Note: the PDK is modified. The flow below ran on IHP SG13G2 with a modified .lib file, in which the cells' delays, pin capacitances and power were randomly rescaled. The results are therefore not those of the original IHP SG13G2. The other PDK files (.lef, .gds, wire RC) are unchanged.

`config.mk`:
```
export PLATFORM = ihp-sg13g2
export DESIGN_NAME = alpha_blend_stage_flat
export DESIGN_NICKNAME = d
export VERILOG_FILES = /design/src/rtl/alpha_blend_stage_if.sv /design/src/rtl/alpha_blend_stage.sv /design/src/flat_wrapper.sv
export SDC_FILE = /design/constraint.sdc
export NUM_CORES = 1
export LEC_CHECK = 0
export ABC_AREA = 0
export BUFFER_PORTS_ARGS = -buffer_cell sg13g2_buf_2
export CAP_MARGIN = 20
export CORE_UTILIZATION = 46
export DETAILED_ROUTE_END_ITERATION = 8
export GPL_TIMING_DRIVEN = 0
export LIB_FILES = /design/modified/sg13g2_stdcell_typ_1p20V_25C.lib
export PLACE_DENSITY = 0.68
export RECOVER_POWER = 50
export SETUP_SLACK_MARGIN = 0.02
export SLEW_MARGIN = 15
export SYNTH_ARGS = -nofsm -noshare
export SYNTH_HDL_FRONTEND = slang
export SYNTH_SLANG_ARGS = --single-unit
```
`constraint.sdc`:
```
create_clock -name clk -period 5.7 [get_ports clk]
set_input_delay 0.285 -clock clk [delete_from_list [all_inputs] [get_ports clk]]
set_output_delay 0.285 -clock clk [all_outputs]
set_load 0.1 [all_outputs]
```
`src/rtl/alpha_blend_stage_if.sv`:
```
// Pixel stream bundle for alpha_blend_stage: source-side beat in, blended beat out.
// slave = the blend stage, master = whatever drives the source and sinks the output.
interface alpha_blend_stage_if #(
   parameter int CH_W = 8
);
   logic [3*CH_W-1:0] in_pixel;
   logic              in_sof;
   logic              in_eol;
   logic              in_valid;
   logic              in_ready;
   logic [3*CH_W-1:0] out_pixel;
   logic              out_sof;
   logic              out_eol;
   logic              out_valid;
   logic              out_ready;

   modport slave (
      input  in_pixel, in_sof, in_eol, in_valid,
      output in_ready,
      output out_pixel, out_sof, out_eol, out_valid,
      input  out_ready
   );

   modport master (
      output in_pixel, in_sof, in_eol, in_valid,
      input  in_ready,
      input  out_pixel, out_sof, out_eol, out_valid,
      output out_ready
   );
endinterface

```
`src/rtl/alpha_blend_stage.sv`:
```
// Two-stage valid/ready alpha blend of a flat overlay colour onto an RGB stream.
// Optional macro ALPHA_ROUND_EN: round-half-up instead of truncating the final /4.
module alpha_blend_stage #(
   parameter int CH_W   = 8,
   parameter int FCNT_W = 16
) (
   input  logic                 clk,
   input  logic                 rst_n,
   input  logic [2:0]           color,
   input  logic [2:0]           alpha_q,
   alpha_blend_stage_if.slave   bus,
   output logic [FCNT_W-1:0]    frame_count
);

   localparam int PX_W  = 3 * CH_W;
   localparam int SUM_W = CH_W + 3;

   function automatic logic [2:0] clamp_alpha(input logic [2:0] a);
      return (a > 3'd4) ? 3'd4 : a;
   endfunction

   function automatic logic [CH_W-1:0] scale_sum(input logic [SUM_W-1:0] s);
      logic [SUM_W-1:0] r;
`ifdef ALPHA_ROUND_EN
      r = s + SUM_W'(2);
`else
      r = s;
`endif
      r = r >> 2;
      return r[CH_W-1:0];
   endfunction

   logic              accept;
   logic              s2_free;
   logic [2:0]        act_color_q, act_color_d;
   logic [2:0]        act_alpha_q, act_alpha_d;
   logic [2:0]        sel_color;
   logic [2:0]        sel_alpha;

   logic [SUM_W-1:0]  ovp_d    [3];
   logic [SUM_W-1:0]  pxp_d    [3];
   logic [SUM_W-1:0]  ovp_p1_q [3];
   logic [SUM_W-1:0]  pxp_p1_q [3];
   logic              sof_p1_q, eol_p1_q, vld_p1_q;

   logic [PX_W-1:0]   pix_d;
   logic [PX_W-1:0]   pix_p2_q;
   logic              sof_p2_q, eol_p2_q, vld_p2_q;
   logic [FCNT_W-1:0] fc_q, fc_d;

   assign s2_free     = !vld_p2_q || bus.out_ready;
   assign bus.in_ready = !vld_p1_q || s2_free;
   assign accept      = bus.in_valid && bus.in_ready;

   // A sof beat blends with the settings it carries, not the stale held ones.
   always_comb begin
      sel_color   = act_color_q;
      sel_alpha   = act_alpha_q;
      act_color_d = act_color_q;
      act_alpha_d = act_alpha_q;
      if (bus.in_sof) begin
         sel_color = color;
         sel_alpha = clamp_alpha(alpha_q);
      end
      if (accept && bus.in_sof) begin
         act_color_d = sel_color;
         act_alpha_d = sel_alpha;
      end
   end

   always_comb begin
      for (int c = 0; c < 3; c++) begin
         ovp_d[c] = SUM_W'(sel_color[c] ? {CH_W{1'b1}} : {CH_W{1'b0}}) * SUM_W'(sel_alpha);
         pxp_d[c] = SUM_W'(bus.in_pixel[c*CH_W +: CH_W]) * SUM_W'(3'd4 - sel_alpha);
      end
   end

   always_ff @(posedge clk or negedge rst_n) begin
      if (!rst_n) begin
         act_color_q <= 3'd0;
         act_alpha_q <= 3'd4;
      end else begin
         act_color_q <= act_color_d;
         act_alpha_q <= act_alpha_d;
      end
   end

   // ---- stage 1: per-channel products ----
   always_ff @(posedge clk or negedge rst_n) begin
      if (!rst_n) begin
         vld_p1_q <= 1'b0;
      end else if (bus.in_ready) begin
         vld_p1_q <= bus.in_valid;
      end
   end

   always_ff @(posedge clk) begin
      if (accept) begin
         for (int c = 0; c < 3; c++) begin
            ovp_p1_q[c] <= ovp_d[c];
            pxp_p1_q[c] <= pxp_d[c];
         end
         sof_p1_q <= bus.in_sof;
         eol_p1_q <= bus.in_eol;
      end
   end

   // ---- stage 2: sum, divide by four, sideband ----
   always_comb begin
      pix_d = '0;
      for (int c = 0; c < 3; c++) begin
         pix_d[c*CH_W +: CH_W] = scale_sum(ovp_p1_q[c] + pxp_p1_q[c]);
      end
   end

   always_ff @(posedge clk or negedge rst_n) begin
      if (!rst_n) begin
         vld_p2_q <= 1'b0;
         pix_p2_q <= '0;
         sof_p2_q <= 1'b0;
         eol_p2_q <= 1'b0;
      end else if (s2_free) begin
         vld_p2_q <= vld_p1_q;
         if (vld_p1_q) begin
            pix_p2_q <= pix_d;
            sof_p2_q <= sof_p1_q;
            eol_p2_q <= eol_p1_q;
         end
      end
   end

   assign fc_d = (vld_p2_q && bus.out_ready && sof_p2_q) ? fc_q + FCNT_W'(1) : fc_q;

   always_ff @(posedge clk or negedge rst_n) begin
      if (!rst_n) begin
         fc_q <= '0;
      end else begin
         fc_q <= fc_d;
      end
   end

   assign bus.out_pixel = pix_p2_q;
   assign bus.out_sof   = sof_p2_q;
   assign bus.out_eol   = eol_p2_q;
   assign bus.out_valid = vld_p2_q;
   assign frame_count   = fc_q;

endmodule
```
`src/flat_wrapper.sv`:
```
// flat-port wrapper written by rule: the top's interface ports become plain ports
module alpha_blend_stage_flat 
#(
   parameter int CH_W   = 8,
   parameter int FCNT_W = 16
)
  (clk, rst_n, color, alpha_q, frame_count, bus_in_pixel, bus_in_sof, bus_in_eol, bus_in_valid, bus_in_ready, bus_out_pixel, bus_out_sof, bus_out_eol, bus_out_valid, bus_out_ready);
  alpha_blend_stage_if #(.CH_W(CH_W)) bus_i ();
  input  logic clk;
  input  logic rst_n;
  input  logic [2:0] color;
  input  logic [2:0] alpha_q;
  output logic [FCNT_W-1:0] frame_count;
  input wire logic [$bits(bus_i.in_pixel)-1:0] bus_in_pixel;
  input wire logic [$bits(bus_i.in_sof)-1:0] bus_in_sof;
  input wire logic [$bits(bus_i.in_eol)-1:0] bus_in_eol;
  input wire logic [$bits(bus_i.in_valid)-1:0] bus_in_valid;
  output wire logic [$bits(bus_i.in_ready)-1:0] bus_in_ready;
  output wire logic [$bits(bus_i.out_pixel)-1:0] bus_out_pixel;
  output wire logic [$bits(bus_i.out_sof)-1:0] bus_out_sof;
  output wire logic [$bits(bus_i.out_eol)-1:0] bus_out_eol;
  output wire logic [$bits(bus_i.out_valid)-1:0] bus_out_valid;
  input wire logic [$bits(bus_i.out_ready)-1:0] bus_out_ready;
  assign bus_i.in_pixel = bus_in_pixel;
  assign bus_i.in_sof = bus_in_sof;
  assign bus_i.in_eol = bus_in_eol;
  assign bus_i.in_valid = bus_in_valid;
  assign bus_in_ready = bus_i.in_ready;
  assign bus_out_pixel = bus_i.out_pixel;
  assign bus_out_sof = bus_i.out_sof;
  assign bus_out_eol = bus_i.out_eol;
  assign bus_out_valid = bus_i.out_valid;
  assign bus_i.out_ready = bus_out_ready;
  alpha_blend_stage #(.CH_W(CH_W), .FCNT_W(FCNT_W)) u_core (.clk(clk), .rst_n(rst_n), .color(color), .alpha_q(alpha_q), .bus(bus_i), .frame_count(frame_count));
endmodule
```
`ihp-sg13g2_excerpts/config.mk`:
```
# Excerpt of ihp-sg13g2/config.mk
# A value set with ?= is a default, which the design's own settings replace.
export DONT_USE_CELLS += \
sg13g2_lgcp_1 \
sg13g2_sighold \
sg13g2_slgcp_1 \
sg13g2_dfrbp_2
export IO_PLACER_V ?= Metal2
export IO_PLACER_H ?= Metal3
export CORE_MARGIN ?= 17.5
export PLACE_DENSITY ?= 0.65
export MIN_ROUTING_LAYER    ?= Metal2
export MAX_ROUTING_LAYER    ?= Metal5
```
`ihp-sg13g2_excerpts/tech.lef`:
```
# Excerpt of ihp-sg13g2/lef/sg13g2_tech.lef
LAYER Metal1
  TYPE ROUTING ;
  DIRECTION HORIZONTAL ;
  PITCH 0.42 ;
  WIDTH 0.16 ;
END Metal1
LAYER Metal2
  TYPE ROUTING ;
  DIRECTION VERTICAL ;
  PITCH 0.48 ;
  WIDTH 0.20 ;
END Metal2
LAYER Metal3
  TYPE ROUTING ;
  DIRECTION HORIZONTAL ;
  PITCH 0.42 ;
  WIDTH 0.20 ;
END Metal3
LAYER Metal4
  TYPE ROUTING ;
  DIRECTION VERTICAL ;
  PITCH 0.48 ;
  WIDTH 0.20 ;
END Metal4
LAYER Metal5
  TYPE ROUTING ;
  DIRECTION HORIZONTAL ;
  PITCH 0.42 ;
  WIDTH 0.20 ;
END Metal5
# Excerpt of ihp-sg13g2/lef/sg13g2_stdcell.lef
SITE CoreSite
  CLASS CORE ;
  SIZE 0.48 BY 3.78 ;
END CoreSite
```
`ihp-sg13g2_excerpts/setRC.tcl`:
```
# Excerpt of ihp-sg13g2/setRC.tcl
# kohm/um and pF/um, for estimates until the routed wires are extracted.
set_layer_rc -layer Metal2 -resistance 2.53519E-03 -capacitance 1.69121E-04
set_layer_rc -layer Metal3 -resistance 1.54329E-03 -capacitance 1.82832E-04
set_layer_rc -layer Metal4 -resistance 6.31424E-04 -capacitance 1.66454E-04
set_layer_rc -layer Metal5 -resistance 6.84051E-04 -capacitance 8.57431E-05
set_wire_rc -signal -resistance 2.07259E-03 -capacitance 1.73072E-04
set_wire_rc -clock -resistance 2.48603E-03 -capacitance 1.44812E-04
```
`ihp-sg13g2_excerpts/modified/cells.lib`:
```
/* Modified .lib (not the original IHP SG13G2 values) */
/* An excerpt, not the whole library; the values are the modified ones that the flow read. Cells:
   for some kinds of gate, the type with the most instances after synthesis (run 1). Some cells of
   the worst setup path after layout (run 1) are included. Delay tables are given for some arcs of
   that path, cut to the rows and columns near its slews and loads. Of an arc's conditions, only
   those that set its delay on the path are kept. The other tables are samples, cut to their first
   index points. Everything else is left out. */
/* /design/modified/sg13g2_stdcell_typ_1p20V_25C.lib (modified) */
library (sg13g2_stdcell_typ_1p20V_25C) {
  delay_model : table_lookup;
  capacitive_load_unit (1,pf);
  leakage_power_unit : "1pW";
  time_unit : "1ns";
  voltage_unit : "1V";
  nom_voltage : 1.2;
  power_lut_template (POWER_7x7ds1) {
    variable_1 : input_transition_time;
    variable_2 : total_output_net_capacitance;
  }
  lu_table_template (TIMING_DELAY_7x7ds1) {
    variable_1 : input_net_transition;
    variable_2 : total_output_net_capacitance;
  }
  power_lut_template (passive_POWER_7x1ds1) {
    variable_1 : input_transition_time;
  }
  cell (sg13g2_a21oi_1) {
    area : 9.072;
    cell_leakage_power : 135.083;
    pin (Y) {
      direction : "output";
      function : "!((A1*A2)+B1)";
    }
    pin (A1) {
      direction : "input";
      capacitance : 0.002381;
    }
    pin (A2) {
      direction : "input";
      capacitance : 0.0024091;
    }
    pin (B1) {
      direction : "input";
      capacitance : 0.00227385;
    }
  }
  cell (sg13g2_a221oi_1) {
    area : 14.5152;
    pin (Y) {
      direction : "output";
      function : "!((A1*A2)+(B1*B2)+C1)";
      timing () {
        related_pin : "A1";
        timing_sense : negative_unate;
        timing_type : combinational;
        when : "(A2 * B1 * !B2 * !C1)";
        cell_rise (TIMING_DELAY_7x7ds1) {
          index_1 ("0.0186, 0.0966, 0.174");
          index_2 ("0.001, 0.0234");
          values ( \
            "0.103586, 0.298129", \
            "0.131083, 0.327666", \
            "0.150167, 0.34993" \
          );
        }
      }
    }
    pin (A1) {
      direction : "input";
      capacitance : 0.00234357;
    }
    pin (A2) {
      direction : "input";
      capacitance : 0.00237195;
    }
    pin (B1) {
      direction : "input";
      capacitance : 0.00231038;
    }
    pin (B2) {
      direction : "input";
      capacitance : 0.00238627;
    }
    pin (C1) {
      direction : "input";
      capacitance : 0.00225616;
    }
  }
  cell (sg13g2_and2_1) {
    area : 9.072;
    cell_leakage_power : 130.73;
    pin (X) {
      direction : "output";
      function : "(A*B)";
    }
    pin (A) {
      direction : "input";
      capacitance : 0.00261884;
    }
    pin (B) {
      direction : "input";
      capacitance : 0.0026122;
    }
  }
  cell (sg13g2_and4_1) {
    area : 14.5152;
    pin (X) {
      direction : "output";
      function : "(A*B*C*D)";
      timing () {
        related_pin : "C";
        timing_sense : positive_unate;
        timing_type : combinational;
        cell_rise (TIMING_DELAY_7x7ds1) {
          index_1 ("0.0966, 0.174, 0.3294");
          index_2 ("0.001, 0.0234");
          values ( \
            "0.165625, 0.249964", \
            "0.187417, 0.272915", \
            "0.221726, 0.310414" \
          );
        }
      }
    }
    pin (A) {
      direction : "input";
      capacitance : 0.00244086;
    }
    pin (B) {
      direction : "input";
      capacitance : 0.00257066;
    }
    pin (C) {
      direction : "input";
      capacitance : 0.00256593;
    }
    pin (D) {
      direction : "input";
      capacitance : 0.00257412;
    }
  }
  cell (sg13g2_buf_1) {
    area : 7.2576;
    cell_leakage_power : 146.722;
    pin (X) {
      direction : "output";
      function : "A";
    }
    pin (A) {
      direction : "input";
      capacitance : 0.00264817;
    }
  }
  cell (sg13g2_buf_4) {
    area : 14.5152;
    pin (X) {
      direction : "output";
      function : "A";
      timing () {
        related_pin : "A";
        timing_sense : positive_unate;
        timing_type : combinational;
        cell_fall (TIMING_DELAY_7x7ds1) {
          index_1 ("0.0186, 0.0966");
          index_2 ("0.001, 0.0936");
          values ( \
            "0.0543268, 0.110182", \
            "0.0868652, 0.143598" \
          );
        }
      }
    }
    pin (A) {
      direction : "input";
      capacitance : 0.00433152;
    }
  }
  cell (sg13g2_dfrbpq_1) {
    area : 48.9888;
    cell_leakage_power : 546.252;
    pin (Q) {
      direction : "output";
      function : "IQ";
      timing () {
        related_pin : "CLK";
        timing_sense : non_unate;
        timing_type : rising_edge;
        cell_rise (TIMING_DELAY_7x7ds1) {
          index_1 ("0.0186, 0.0966");
          index_2 ("0.001, 0.0234");
          values ( \
            "0.161001, 0.228203", \
            "0.199699, 0.267493" \
          );
        }
      }
    }
    pin (CLK) {
      direction : "input";
      capacitance : 0.00221574;
      internal_power () {
        rise_power (passive_POWER_7x1ds1) {
          index_1 ("0.0186, 0.0966, 0.174");
          values ( \
            "0.0101631, 0.00980766, 0.00983195" \
          );
        }
      }
    }
    pin (D) {
      direction : "input";
      capacitance : 0.0011357;
    }
    pin (RESET_B) {
      direction : "input";
      capacitance : 0.00406933;
    }
    ff (IQ,IQN) {
      clear : "RESET_B'";
      clocked_on : "CLK";
      next_state : "D";
    }
  }
  cell (sg13g2_inv_1) {
    area : 5.4432;
    cell_leakage_power : 68.0435;
    pin (Y) {
      direction : "output";
      function : "!(A)";
      timing () {
        related_pin : "A";
        timing_sense : negative_unate;
        timing_type : combinational;
        cell_rise (TIMING_DELAY_7x7ds1) {
          index_1 ("0.0186, 0.0966, 0.174");
          index_2 ("0.001, 0.0234, 0.039");
          values ( \
            "0.0185082, 0.0764072, 0.115323", \
            "0.0358501, 0.114641, 0.155108", \
            "0.0445134, 0.144927, 0.190113" \
          );
        }
      }
    }
    pin (A) {
      direction : "input";
      capacitance : 0.0028101;
    }
  }
  cell (sg13g2_mux2_1) {
    area : 18.144;
    cell_leakage_power : 332.558;
    pin (X) {
      direction : "output";
      function : "(!S*A0)+(S*A1)";
      timing () {
        related_pin : "A0";
        timing_sense : positive_unate;
        timing_type : combinational;
        cell_rise (TIMING_DELAY_7x7ds1) {
          index_1 ("0.0186, 0.0966");
          index_2 ("0.001, 0.0234, 0.039");
          values ( \
            "0.0660981, 0.125182, 0.16232", \
            "0.0958103, 0.155173, 0.192392" \
          );
        }
      }
    }
    pin (A0) {
      direction : "input";
      capacitance : 0.00308641;
    }
    pin (A1) {
      direction : "input";
      capacitance : 0.00320192;
    }
    pin (S) {
      direction : "input";
      capacitance : 0.00560584;
    }
  }
  cell (sg13g2_nand2_1) {
    area : 7.2576;
    cell_leakage_power : 83.683;
    pin (Y) {
      direction : "output";
      function : "!(A*B)";
      timing () {
        related_pin : "A";
        timing_sense : negative_unate;
        timing_type : combinational;
        cell_rise (TIMING_DELAY_7x7ds1) {
          index_1 ("0.174, 0.3294");
          index_2 ("0.001, 0.0234");
          values ( \
            "0.0558047, 0.168207", \
            "0.0693549, 0.222156" \
          );
        }
      }
    }
    pin (A) {
      direction : "input";
      capacitance : 0.00236646;
    }
    pin (B) {
      direction : "input";
      capacitance : 0.00244206;
    }
  }
  cell (sg13g2_nor2_1) {
    area : 7.2576;
    cell_leakage_power : 67.9973;
    pin (Y) {
      direction : "output";
      function : "!(A+B)";
    }
    pin (A) {
      direction : "input";
      capacitance : 0.00270621;
    }
    pin (B) {
      direction : "input";
      capacitance : 0.00259796;
    }
  }
  cell (sg13g2_nor2_2) {
    area : 10.8864;
    pin (Y) {
      direction : "output";
      function : "!(A+B)";
      timing () {
        related_pin : "A";
        timing_sense : negative_unate;
        timing_type : combinational;
        cell_fall (TIMING_DELAY_7x7ds1) {
          index_1 ("0.0186, 0.0966");
          index_2 ("0.001, 0.0234");
          values ( \
            "0.0260093, 0.0558986", \
            "0.0537789, 0.101163" \
          );
        }
      }
    }
    pin (A) {
      direction : "input";
      capacitance : 0.00516495;
    }
    pin (B) {
      direction : "input";
      capacitance : 0.00498784;
    }
  }
  cell (sg13g2_o21ai_1) {
    area : 9.072;
    cell_leakage_power : 116.509;
    pin (Y) {
      direction : "output";
      function : "!((A1+A2)*B1)";
      timing () {
        related_pin : "A1";
        timing_sense : negative_unate;
        timing_type : combinational;
        cell_rise (TIMING_DELAY_7x7ds1) {
          index_1 ("0.0186, 0.0966");
          index_2 ("0.001, 0.0234");
          values ( \
            "0.070852, 0.237045", \
            "0.101069, 0.271394" \
          );
        }
      }
      internal_power () {
        related_pin : "B1";
        rise_power (POWER_7x7ds1) {
          index_1 ("0.0186, 0.0966");
          index_2 ("0.001, 0.0234, 0.039");
          values ( \
            "0.00126008, 0.0016422, 0.00163653", \
            "0.00114597, 0.00146658, 0.00149558" \
          );
        }
      }
    }
    pin (A1) {
      direction : "input";
      capacitance : 0.00397843;
    }
    pin (A2) {
      direction : "input";
      capacitance : 0.00394191;
    }
    pin (B1) {
      direction : "input";
      capacitance : 0.00378736;
    }
  }
  cell (sg13g2_or2_1) {
    area : 9.072;
    cell_leakage_power : 89.6181;
    pin (X) {
      direction : "output";
      function : "(A+B)";
      timing () {
        related_pin : "A";
        timing_sense : positive_unate;
        timing_type : combinational;
        cell_rise (TIMING_DELAY_7x7ds1) {
          index_1 ("0.0186, 0.0966, 0.174");
          index_2 ("0.001, 0.0234, 0.039");
          values ( \
            "0.055803, 0.121118, 0.164116", \
            "0.0925951, 0.158428, 0.201479", \
            "0.116322, 0.183015, 0.226026" \
          );
        }
      }
    }
    pin (A) {
      direction : "input";
      capacitance : 0.00229594;
    }
    pin (B) {
      direction : "input";
      capacitance : 0.00213632;
    }
  }
  cell (sg13g2_tiehi) {
    area : 7.2576;
    cell_leakage_power : 42.3883;
    pin (L_HI) {
      direction : "output";
      function : "1";
    }
  }
  cell (sg13g2_xnor2_1) {
    area : 14.5152;
    cell_leakage_power : 181.133;
    pin (Y) {
      direction : "output";
      function : "!(A^B)";
      timing () {
        related_pin : "A";
        timing_sense : non_unate;
        timing_type : combinational;
        cell_rise (TIMING_DELAY_7x7ds1) {
          index_1 ("0.0186, 0.0966");
          index_2 ("0.001, 0.0234");
          values ( \
            "0.0576599, 0.1976", \
            "0.0868541, 0.231698" \
          );
        }
      }
      internal_power () {
        related_pin : "B";
        rise_power (POWER_7x7ds1) {
          index_1 ("0.0186, 0.0966, 0.174");
          index_2 ("0.001, 0.0234");
          values ( \
            "0.00739783, 0.00736709", \
            "0.00708425, 0.00723086", \
            "0.00708944, 0.00724383" \
          );
        }
      }
    }
    pin (A) {
      direction : "input";
      capacitance : 0.0059591;
    }
    pin (B) {
      direction : "input";
      capacitance : 0.00539361;
    }
  }
}
```
(results with the modified .lib)
After elaboration in Yosys (flattened, before gate mapping)
Memory sizes are Yosys's and may differ from the RTL's. Index checks and enable logic that the tools add are counted.

Add/subtract/negate cells: 5. Multiply operators: 6. Div/mod/pow operators: 0. $lt $le $gt $ge: 1. Equal/unequal tests: 0. Shift operators: 0. Multiplexer cells: 8. Bitwise gates (word level): 0. Reductions and logical operators: 9.

Operators by type and width (count): multiplier 11 x 3 -> 11 bit (3); multiplier 8 x 11 -> 11 bit (3); adder 10 bit (3); 2-to-1 mux 8 bit (3); adder 16 x 1 -> 16 bit, second input constant (1); 2-to-1 mux 3 bit (3); logical AND 1 bit (4); subtractor 3 x 3 -> 4 bit, first input constant (1); greater-than comparator 3 bit, second input constant (1); logical NOT 1 bit (2); logical OR 1 bit (2); 2-to-1 mux 1 bit (2); AND reduction 2 bit (1).

Register bits after elaboration: 52. Bits in latches: 0. RAM bits: 66. Bits in read-only memories: 0. Input port bits: 36. Output and inout port bits: 44. Logic and storage cells: 41. Memories kept: 2.

Memories: u_core.ovp_p1_q (depth 3, width 11, rd ports 3, clocked after Yosys merged registers in 0, write ports 3, RTL line alpha_blend_stage.sv:42) `logic [SUM_W-1:0] ovp_p1_q [3];`; u_core.pxp_p1_q (depth 3, width 11, rd ports 3, clocked after Yosys merged registers in 0, write ports 3, RTL line alpha_blend_stage.sv:43) `logic [SUM_W-1:0] pxp_p1_q [3];`.

Longest topological paths before layout
Gate-level depths: netlist (run 1).

Depth after elaboration: 6. Depth in mapped cells: 22. Gate-level depth less buffers: 13.

Worst setup path after synthesis (run 1)
OpenSTA, ideal clock, no wires.

Path kind: register to register. From: register u_core.vld_p2_q, in the netlist u_core.bus.out_valid. To: register u_core.fc_q[15], in the netlist u_core.frame_count[15]. Arrival: 2.241 ns. Setup slack: 3.316 ns. Stages on the path, launching flop included: 15. Buffers on the path: 3. Clock period less this slack: 2.384 ns. Path through: dfrbpq_1 > nand3_1 > nor2_1 > and3_1 > buf_1 > and3_1 > buf_1 > and3_1 > buf_1 > nand3_1 > nor2_1 > nand3_1 > nor2_1 > nand3_1 > xnor2_1.

Word-level cells in the longest chain between the ends: 2.

RTL lines: from (decl) (RTL line alpha_blend_stage.sv:48) `logic sof_p2_q, eol_p2_q, vld_p2_q;`; from (signal assigned) (RTL line alpha_blend_stage.sv:123) `vld_p2_q <= vld_p1_q;`; logical AND 1 bit (2 in series) (RTL line alpha_blend_stage.sv:132) `assign fc_d = (vld_p2_q && bus.out_ready && sof_p2_q) ? fc_q + FCNT_W'(1) : fc_q;`; to (signal assigned) (RTL line alpha_blend_stage.sv:136) `fc_q <= '0;`; to (signal assigned) (RTL line alpha_blend_stage.sv:138) `fc_q <= fc_d;`; to (decl) (RTL line alpha_blend_stage.sv:49) `logic [FCNT_W-1:0] fc_q, fc_d;`.

No other way between the ends. A chain may end at the register's enable or synchronous reset.

Cells and area after synthesis (run 1), for the excerpt's cell types
Cells by type: o21ai_1 (count 203, area of all instances 1841.6 sq um); nand2_1 (count 177, area of all instances 1284.6 sq um); buf_1 (count 135, area of all instances 979.8 sq um); xnor2_1 (count 122, area of all instances 1770.9 sq um); dfrbpq_1 (count 100, area of all instances 4898.9 sq um); a21oi_1 (count 99, area of all instances 898.1 sq um); nor2_1 (count 98, area of all instances 711.2 sq um); inv_1 (count 66, area of all instances 359.3 sq um); a221oi_1 (count 46, area of all instances 667.7 sq um); and2_1 (count 45, area of all instances 408.2 sq um); mux2_1 (count 26, area of all instances 471.7 sq um); or2_1 (count 20, area of all instances 181.4 sq um); buf_4 (count 13, area of all instances 188.7 sq um); and4_1 (count 4, area of all instances 58.1 sq um); nor2_2 (count 3, area of all instances 32.7 sq um); tiehi (count 1, area of all instances 7.3 sq um); types not in the excerpt (23) (count 414, area of all instances 4788.5 sq um); all cells (count 1572, area of all instances 19548.6 sq um).

Worst setup path after layout (run 1), arc by arc
Loads are pin plus wire capacitance. Wire resistance can move a delay away from a plain table lookup.

Path kind: register to register. Clock arrival at the launching flip-flop: 0.2653 ns.

Arcs: dfrbpq_1 (pins CLK to Q, edges rise to rise, wire delay to the input 0.0000 ns, slew at the input 0.0304 ns, fanout 1, load capacitance 0.0052 pF, cell delay 0.1794 ns, output arrival 0.4447 ns); buf_4 (pins A to X, edges rise to rise, wire delay to the input 0.0000 ns, slew at the input 0.0331 ns, fanout 8, load capacitance 0.0387 pF, cell delay 0.0949 ns, output arrival 0.5396 ns); nor2_2 (pins A to Y, edges rise to fall, wire delay to the input 0.0008 ns, slew at the input 0.0467 ns, fanout 1, load capacitance 0.0049 pF, cell delay 0.0422 ns, output arrival 0.5827 ns); buf_4 (pins A to X, edges fall to fall, wire delay to the input 0.0000 ns, slew at the input 0.0263 ns, fanout 3, load capacitance 0.0293 pF, cell delay 0.0744 ns, output arrival 0.6571 ns); buf_1 (pins A to X, edges fall to fall, wire delay to the input 0.0002 ns, slew at the input 0.0313 ns, fanout 8, load capacitance 0.0658 pF, cell delay 0.1796 ns, output arrival 0.8369 ns); nand2_1 (pins A to Y, edges fall to rise, wire delay to the input 0.0011 ns, slew at the input 0.1804 ns, fanout 2, load capacitance 0.0137 pF, cell delay 0.1209 ns, output arrival 0.9590 ns); buf_2 (pins A to X, edges rise to rise, wire delay to the input 0.0001 ns, slew at the input 0.0971 ns, fanout 3, load capacitance 0.0172 pF, cell delay 0.1032 ns, output arrival 1.0623 ns); buf_1 (pins A to X, edges rise to rise, wire delay to the input 0.0002 ns, slew at the input 0.0412 ns, fanout 8, load capacitance 0.0564 pF, cell delay 0.1879 ns, output arrival 1.2504 ns); buf_1 (pins A to X, edges rise to rise, wire delay to the input 0.0018 ns, slew at the input 0.2036 ns, fanout 3, load capacitance 0.0284 pF, cell delay 0.1657 ns, output arrival 1.4178 ns); buf_1 (pins A to X, edges rise to rise, wire delay to the input 0.0003 ns, slew at the input 0.1067 ns, fanout 8, load capacitance 0.0572 pF, cell delay 0.2131 ns, output arrival 1.6312 ns); buf_1 (pins A to X, edges rise to rise, wire delay to the input 0.0004 ns, slew at the input 0.2063 ns, fanout 3, load capacitance 0.0420 pF, cell delay 0.1985 ns, output arrival 1.8301 ns); buf_1 (pins A to X, edges rise to rise, wire delay to the input 0.0003 ns, slew at the input 0.1537 ns, fanout 8, load capacitance 0.0712 pF, cell delay 0.2586 ns, output arrival 2.0890 ns); buf_1 (pins A to X, edges rise to rise, wire delay to the input 0.0010 ns, slew at the input 0.2551 ns, fanout 3, load capacitance 0.0311 pF, cell delay 0.1811 ns, output arrival 2.2712 ns); buf_1 (pins A to X, edges rise to rise, wire delay to the input 0.0002 ns, slew at the input 0.1162 ns, fanout 8, load capacitance 0.0495 pF, cell delay 0.1967 ns, output arrival 2.4681 ns); a21oi_1 (pins B1 to Y, edges rise to fall, wire delay to the input 0.0029 ns, slew at the input 0.1798 ns, fanout 3, load capacitance 0.0163 pF, cell delay 0.1210 ns, output arrival 2.5920 ns); and2_1 (pins A to X, edges fall to fall, wire delay to the input 0.0003 ns, slew at the input 0.1114 ns, fanout 1, load capacitance 0.0049 pF, cell delay 0.1050 ns, output arrival 2.6972 ns); o21ai_1 (pins A1 to Y, edges fall to rise, wire delay to the input 0.0000 ns, slew at the input 0.0283 ns, fanout 2, load capacitance 0.0075 pF, cell delay 0.1229 ns, output arrival 2.8202 ns); and4_1 (pins C to X, edges rise to rise, wire delay to the input 0.0001 ns, slew at the input 0.1165 ns, fanout 1, load capacitance 0.0032 pF, cell delay 0.1793 ns, output arrival 2.9995 ns); buf_1 (pins A to X, edges rise to rise, wire delay to the input 0.0000 ns, slew at the input 0.0437 ns, fanout 5, load capacitance 0.0186 pF, cell delay 0.0974 ns, output arrival 3.0970 ns); nand3b_1 (pins A_N to Y, edges rise to rise, wire delay to the input 0.0003 ns, slew at the input 0.0726 ns, fanout 1, load capacitance 0.0035 pF, cell delay 0.0879 ns, output arrival 3.1851 ns); nand4_1 (pins C to Y, edges rise to fall, wire delay to the input 0.0000 ns, slew at the input 0.0683 ns, fanout 1, load capacitance 0.0036 pF, cell delay 0.1198 ns, output arrival 3.3049 ns); a221oi_1 (pins A1 to Y, edges fall to rise, wire delay to the input 0.0000 ns, slew at the input 0.0817 ns, fanout 1, load capacitance 0.0056 pF, cell delay 0.1661 ns, output arrival 3.4710 ns); a22oi_1 (pins B1 to Y, edges rise to fall, wire delay to the input 0.0001 ns, slew at the input 0.1327 ns, fanout 1, load capacitance 0.0018 pF, cell delay 0.0741 ns, output arrival 3.5452 ns).

Arrival: 3.5452 ns. Required time: 5.8526 ns. Setup slack: 2.3074 ns.

(results with the modified .lib)
==> results of run 1 <==
-- through the flow --
step	hold slack (ns)	cells	setup WS (ns)
floorplan	0.271	1621	3.32
global placement	0.282	1681	2.72
detailed placement	0.286	1771	2.32
CTS	0.123	1800	2.33
global route	0.116	1800	2.06
finish	0.172	1800	2.31
-- Yosys cell counts, types with 2 or more instances --
cell and instances:
a21o_1 41, a21oi_1 99, a221oi_1 46, a22oi_1 41, and2_1 45, and3_1 21
and3_2 2, and4_1 4, buf_1 135, buf_16 3, buf_2 30, buf_4 13
buf_8 6, dfrbpq_1 100, inv_1 66, mux2_1 26, nand2_1 177, nand2b_1 24
nand2b_2 2, nand3_1 63, nand3b_1 21, nand4_1 17, nor2_1 98, nor2_2 3
nor2b_1 24, nor3_1 33, nor3_2 3, nor4_1 17, nor4_2 3, o21ai_1 203
or2_1 20, or3_1 7, xnor2_1 122, xor2_1 52
-- layout by cell type (no fill, tap or decap), types with 3 or more instances in the layout --
| master | Yosys | final |
|---|---|---|
| xor2_1 | 52 | 52 |
| nor2b_1 | 24 | 24 |
| and3_1 | 21 | 21 |
| nor4_2 | 3 | 3 |
| and4_1 | 4 | 4 |
| nor3_2 | 3 | 3 |
| nor2_1 | 98 | 98 |
| buf_4 | 13 | 13 |
| and2_1 | 45 | 45 |
| buf_16 | 3 | 19 |
| nand3_1 | 63 | 63 |
| mux2_1 | 26 | 26 |
| nand2b_1 | 24 | 24 |
| or3_1 | 7 | 7 |
| a22oi_1 | 41 | 41 |
| o21ai_1 | 203 | 203 |
| or2_1 | 20 | 20 |
| nand3b_1 | 21 | 21 |
| nand4_1 | 17 | 17 |
| buf_2 | 30 | 49 |
| nand2_1 | 177 | 177 |
| nor3_1 | 33 | 33 |
| a21oi_1 | 99 | 99 |
| buf_8 | 6 | 7 |
| tiehi | 1 | 50 |
| dfrbpq_1 | 100 | 100 |
| a221oi_1 | 46 | 46 |
| nor2_2 | 3 | 3 |
| a21o_1 | 41 | 41 |
| xnor2_1 | 122 | 122 |
| inv_1 | 66 | 66 |
| nor4_1 | 17 | 17 |
| buf_1 | 135 | 278 |
-- final cells by class --
class                           count  area (um2)
Fill cell                        2549       20100
Inverter                           66         359
Multi-Input combinational cell   1218       12600
Sequential cell                   100        4900
Tie cell                           50         363
Timing Repair Buffer              150        1120
Clock buffer                       29         836
Buffer                            187        1720
-- flip-flops by register name, indices dropped and copies added, names as in the netlist --
register              flops
u_core.bus.out_sof        1
u_core.act_color_q        3
u_core.sof_p1_q           1
u_core.bus.out_valid      1
u_core.act_alpha_q        3
u_core.bus.out_eol        1
u_core.ovp_p1_q          18
u_core.bus.out_pixel     24
u_core.frame_count       16
u_core.vld_p1_q           1
u_core.pxp_p1_q          30
u_core.eol_p1_q           1
-- cell families after synthesis --
group,after synthesis,synth area share
simple gates,587,0.265
compound gates,431,0.224
buf+inv,253,0.106
xor+xnor,174,0.129
flops,100,0.251
mux,26,0.0241
other cells,1,0.000371
-- worst max path at each step --
stage | to | cells after the start
after floorplan | u_core.frame_count[15]$_DFFE_PN0P_ | 14
after global placement | u_core.pxp_p1_q[0][19]$_DFFE_PP_ | 16
after detailed placement | u_core.pxp_p1_q[0][31]$_DFFE_PP_ | 22
after CTS | u_core.pxp_p1_q[0][31]$_DFFE_PP_ | 18
after global routing | u_core.pxp_p1_q[0][31]$_DFFE_PP_ | 20
final | u_core.pxp_p1_q[0][31]$_DFFE_PP_ | 22
-- power breakdown --
group          switching [mW]  internal (mW)
Sequential             0.0838           1.12
Combinational           0.935          0.409
Clock                   0.227          0.351
-- critical path, delay by kind of cell (launching register included) --
family	cells	cell delay (ns)
AO/OA/AOI/OAI	4	0.48
buffers and inverters	12	1.95
AND/OR/NAND/NOR	6	0.65
flip-flops	1	0.18
-- routing by layer --
layer / vias up / GRT usage / routed length [um] / part of all wire
Metal3: 519 / 0.182 / 22500 / 0.46
Metal5: - / 0.000479 / 236 / 0.0048
Metal4: 44 / 0.00722 / 3800 / 0.077
Metal2: 5465 / 0.261 / 22900 / 0.46
Metal1: 5838 / - / - / -
==> metrics.txt, run 1 <==
# clock sinks 100; max-cap viol count 0; Clock transition at path regs roughly 0.03 ns; Slew HR 0.823; final instance area between 20000 and 25000 um2; setup TNS 0 ns; PwrDens roughly 140 nW/um2; Post-Route WL 49400 um; CP max stage delay between 0.2 and 0.3 ns; reg2reg setup slack 2.31 ns; vias in the first global route roughly 11000; cells after synthesis ~1600; chip width 241 um; worst path arrival time ~3.6 ns; synthesized area about 20000 um2; cts repair resizes 0; Tot GR Track Use 0.111; leak pwr 1090 nW; CTS tree built; CP most frequent cell buf_1; row count 54; Post-DRT Antenna Nets 0; GRT Residual Overflow 0; Final period util 0.595; Port Buffers 60; Worst setup EP type register; CORE AREA about 42000 um2; # diodes 0; die area slightly below 60000 um2; largest area contributor in the netlist dfrbpq_1; Setup Fix Bufs, Post-CTS 0; Core Util, Final 0.521; Routability Congestion about 0.54; Area after DPL approximately 21000 um2; Final setup viols 0; Hold-fix buffers, CTS 0; r2r endpoint u_core.pxp_p1_q[0][31]$_DFFE_PP_; Inserted Clock Buffers 17; share of layout cells above drive strength 1 0.0578; fin. max-slew vios 0; DR vias/cell about 6.6; Crit Path Class reg -> reg; largest net degree at the start of global routing 17; slowest cell on the critical path buf_1; global-route wire length before repair around 75000 um; drt first pass iters 5; Ys Warns 3; CP Cell Sequence buf_4 > nor2_2 > buf_4 > buf_1 > nand2_1 > buf_2 > buf_1 > buf_1 > buf_1 > buf_1 > buf_1 > buf_1 > buf_1 > a21oi_1 > and2_1 > o21ai_1 > and4_1 > buf_1 > nand3b_1 > nand4_1 > a221oi_1 > a22oi_1; startpoint types register; area delta synth->final 11.8%; CTS HTree Levels 4; Max VDD drop a little over 7 mV; hpwl dp around 40000 um; R2R depth 22; top cell type's share of synthesized area 0.251; Synth cell types 39; vias ~12000; Avg Cell Area, Syn around 12 um2; effective utilization at floorplan 0.466; CP required 5.85 ns; Worst-Margin Slew approximately 0.44 ns; tap cells 0; sequential area share after synthesis 0.251; status complete, but fails checks; failing checks max-fanout violations; Hold Path Class in -> reg; R2R Path Start u_core.act_alpha_q[2]$_DFFE_PN1P_; IO Count 80; initial detailed-routing violation count 976; RSZ-0062 raised after global routing false; final total power roughly 3.1 mW; antenna violations before repair 0; max-fanout violation count 1; CP Launch Point u_core.act_alpha_q[2]$_DFFE_PN1P_; top_reg_cell synth dfrbpq_1; Setup Skew between 0.02 and 0.025 ns; # DRC 0; post-synthesis register bit count 100; final hold violation count 0; Fmax achieved 295 MHz; minimum clock period approximately 3.4 ns; Hold Path Stages 2; clock tree buffer depth 2; Worst Hold Endpoint u_core.eol_p1_q$_DFFE_PP_; CTS root buffer buf_8; worst hold path startpoint bus_in_eol; die height roughly 240 um; WL per Instance around 27 um; top cells by area, synth dfrbpq_1 25%, o21ai_1 9.4%, xnor2_1 9.1%; Nets 1826; crit path max fanout 8; Skew-Pair Late Insertion Delay 0.28 ns
No activity file was read; power rests on OpenSTA's default activity.
==> run 2: changes to the inputs <==
- PLACE_DENSITY: 0.68 -> 0.71
- clock period: 5.7 -> 3 ns (I/O delays scaled with it)
(results with the modified .lib)
==> metrics.txt, run 2 (same netlist as run 1, synthesis figures left out) <==
status complete, but fails checks; failing checks max-fanout violations; fin. max-slew vios 0 (unchanged); final hold violation count 0 (unchanged); share of layout cells above drive strength 1 0.0768 (+0.0190); chip width 241 um (unchanged); Max VDD drop 21.3 mV (+200%); initial detailed-routing violation count 859 (-12%); startpoint types register; CORE AREA 41900 um2 (unchanged); Comb pwr share 0.435 (+0.005); IO Count 80 (unchanged); DR top layer Metal5; Sequential Power Share 0.384 (about the same); Largest register FFs 30 (unchanged); antenna violations before repair 0 (unchanged); Crit Path Class reg -> reg; # diodes 0 (unchanged); row count 54 (unchanged); die height 241 um (unchanged); Metal3 wire length 21900 um (-2.7%); # DRC 0 (unchanged); max-cap viol count 0 (unchanged); clock tree buffer depth 2 (unchanged); Port Buffers 60 (unchanged); vias 11800 (-0.59%); Inserted Clock Buffers 17 (unchanged); leak pwr 1080 nW (-0.89%); vias in the first global route 11300 (-0.91%); clock network power share 0.181 (-0.004); effective utilization at floorplan 0.466 (unchanged); Metal2 wire length 23200 um (+1.3%); Final setup viols 0 (unchanged); Slew HR 0.847 (+0.0239); CTS tree built; Sw Ratio 0.397 (-0.00144); Tot GR Track Use 0.110 (-0.000763); drt first pass iters 5 (unchanged); Hold Path Class in -> reg; GRT Residual Overflow 0 (unchanged); # clock sinks 100 (unchanged); tap cells 0 (unchanged); CP required 3.16 ns (-2.69 ns); crit path max fanout 8 (unchanged); Post-Route WL 49200 um (-0.56%); area delta synth->final 13.6%; hpwl dp 39600 um (-0.53%); NetSw 2.37 mW (+90%); largest net degree at the start of global routing 17 (unchanged); Post-DRT Antenna Nets 0 (unchanged); Fmax achieved 350 MHz (+19%); RSZ-0062 raised after global routing true; pre-CTS WS -0.422 ns (-2.74 ns); die area 58200 um2 (unchanged); Worst setup EP type register; internal power 3.60 mW (+91%); minimum clock period 2.86 ns (-0.532 ns); max-fanout violation count 1 (unchanged); R2R Path Start u_core.act_alpha_q[2]$_DFFE_PN1P_; Setup Skew 0.0278 ns (+0.00731 ns); Top reg by flops u_core.pxp_p1_q; DR vias/cell 6.47 (-1.8%); Final period util 0.954 (+0.358); Clock transition at path regs 0.03 ns (about the same); Routability Congestion 0.545 (+0.57%); Skew-Pair Late Insertion Delay 0.29 ns (about the same); CP Launch Point u_core.act_alpha_q[2]$_DFFE_PN1P_; CTS HTree Levels 4 (unchanged); Nets 1849 (+1.3%); PwrDens 269 nW/um2 (+88%); PnR worst setup slack 0.139 ns (-2.17 ns); worst hold path startpoint bus_out_ready; Metal4 WL post-DR 4020 um (+5.8%); CTS root buffer buf_8; final total power 5.97 mW (+91%); most frequent cells in the layout 271 x buf_1, 203 x o21ai_1, 175 x nand2_1, 122 x xnor2_1, 100 x dfrbpq_1; Core Util, Final 0.530 (+0.00809); commonest non-fill, non-tap cell in the layout buf_1; Worst-Margin Slew 0.383 ns (-0.0600 ns); WL per Instance 27.0 um (-1.8%); worst path arrival time 3.02 ns (-0.53 ns); global-route wire length before repair 74900 um (-0.60%)
==> run 2: changes by cell type in the layout (fill, tap and decap cells not counted), sizes merged <==
cell | before | now
buf | 366 | 384
dlygate4sd3 | 0 | 5
==> run 2: worst max-delay path: stages (launching register included) <==
cell	delay [ns]
dfrbpq_1	0.18
buf_4	0.10
nor2_2	0.04
buf_4	0.07
buf_1	0.17
nand2_1	0.10
buf_2	0.09
buf_2	0.12
buf_1	0.13
buf_2	0.15
buf_2	0.14
buf_2	0.13
buf_1	0.14
buf_2	0.15
a21oi_1	0.10
and2_1	0.11
o21ai_1	0.12
and4_1	0.18
buf_1	0.10
nand3b_1	0.09
nand4_1	0.11
a221oi_1	0.17
a22oi_1	0.08
==> run 2: path summary, 6_finish.rpt <==
path | end | slack (ns) | cells after the start
min in group asynchronous | u_core.act_alpha_q[2]$_DFFE_PN1P_ | 0.26 | 2
max reg2reg | u_core.pxp_p1_q[0][31]$_DFFE_PP_ | 0.14 | 22
min | u_core.frame_count[0]$_DFFE_PN0P_ | 0.09 | 3
max | u_core.pxp_p1_q[0][31]$_DFFE_PP_ | 0.14 | 22
min reg2reg | u_core.bus.out_pixel[20]$_DFFE_PN0P_ | 0.29 | 2
max in group asynchronous | u_core.frame_count[7]$_DFFE_PN0P_ | 2.19 | 5
==> run 2: power groups by stage <==
| stage | sequential [mW] | clock, mW | combinational (mW) |
|---|---|---|---|
| after floorplan | 2.88 | 0 | 1.39 |
| after global placement | 2.30 | 0 | 2.47 |
| after detailed placement | 2.31 | 0 | 2.57 |
| after CTS | 2.30 | 1.11 | 2.59 |
| after global routing | 2.32 | 1.17 | 2.81 |
| final | 2.29 | 1.08 | 2.60 |
==> run 2: layout make-up <==
class	instances	area [um2]
sequential	100	4900
fill	2543	19700
clock buffer	29	836
multi-input combinational	1218	12600
timing repair buffer	173	1390
buffer	187	1730
tie	50	363
inverter	66	359
==> run 2: what timing repair did <==
action | 4_1_cts | 5_1_grt
setup buffers | 4 | 14
gates resized for setup | 11 | 23
pin swaps | 4 | 14
hold buffers | 0 | 5
setup endpoints to repair | 7 | 8
endpoints found under the hold margin | 0 | 5
==> run 2: per-layer routing <==
metal,vias to the layer above,GRT usage
Metal1,5876,-
Metal2,5390,0.265
Metal3,516,0.174
Metal4,14,0.0102
Metal5,-,0
==> run 2: metrics by stage <==
step,instances,hold slack [ns],TNS (ns),instance area [um2]
6_report,1823,0.0949,0,22200
5_1_grt,1823,0.0376,0,22200
4_1_cts,1804,0.00175,0,22000
3_5_place_dp,1771,0.287,-1.41,21100
3_3_place_gp,1681,0.282,0,20500
2_1_floorplan,1621,0.248,0,19900
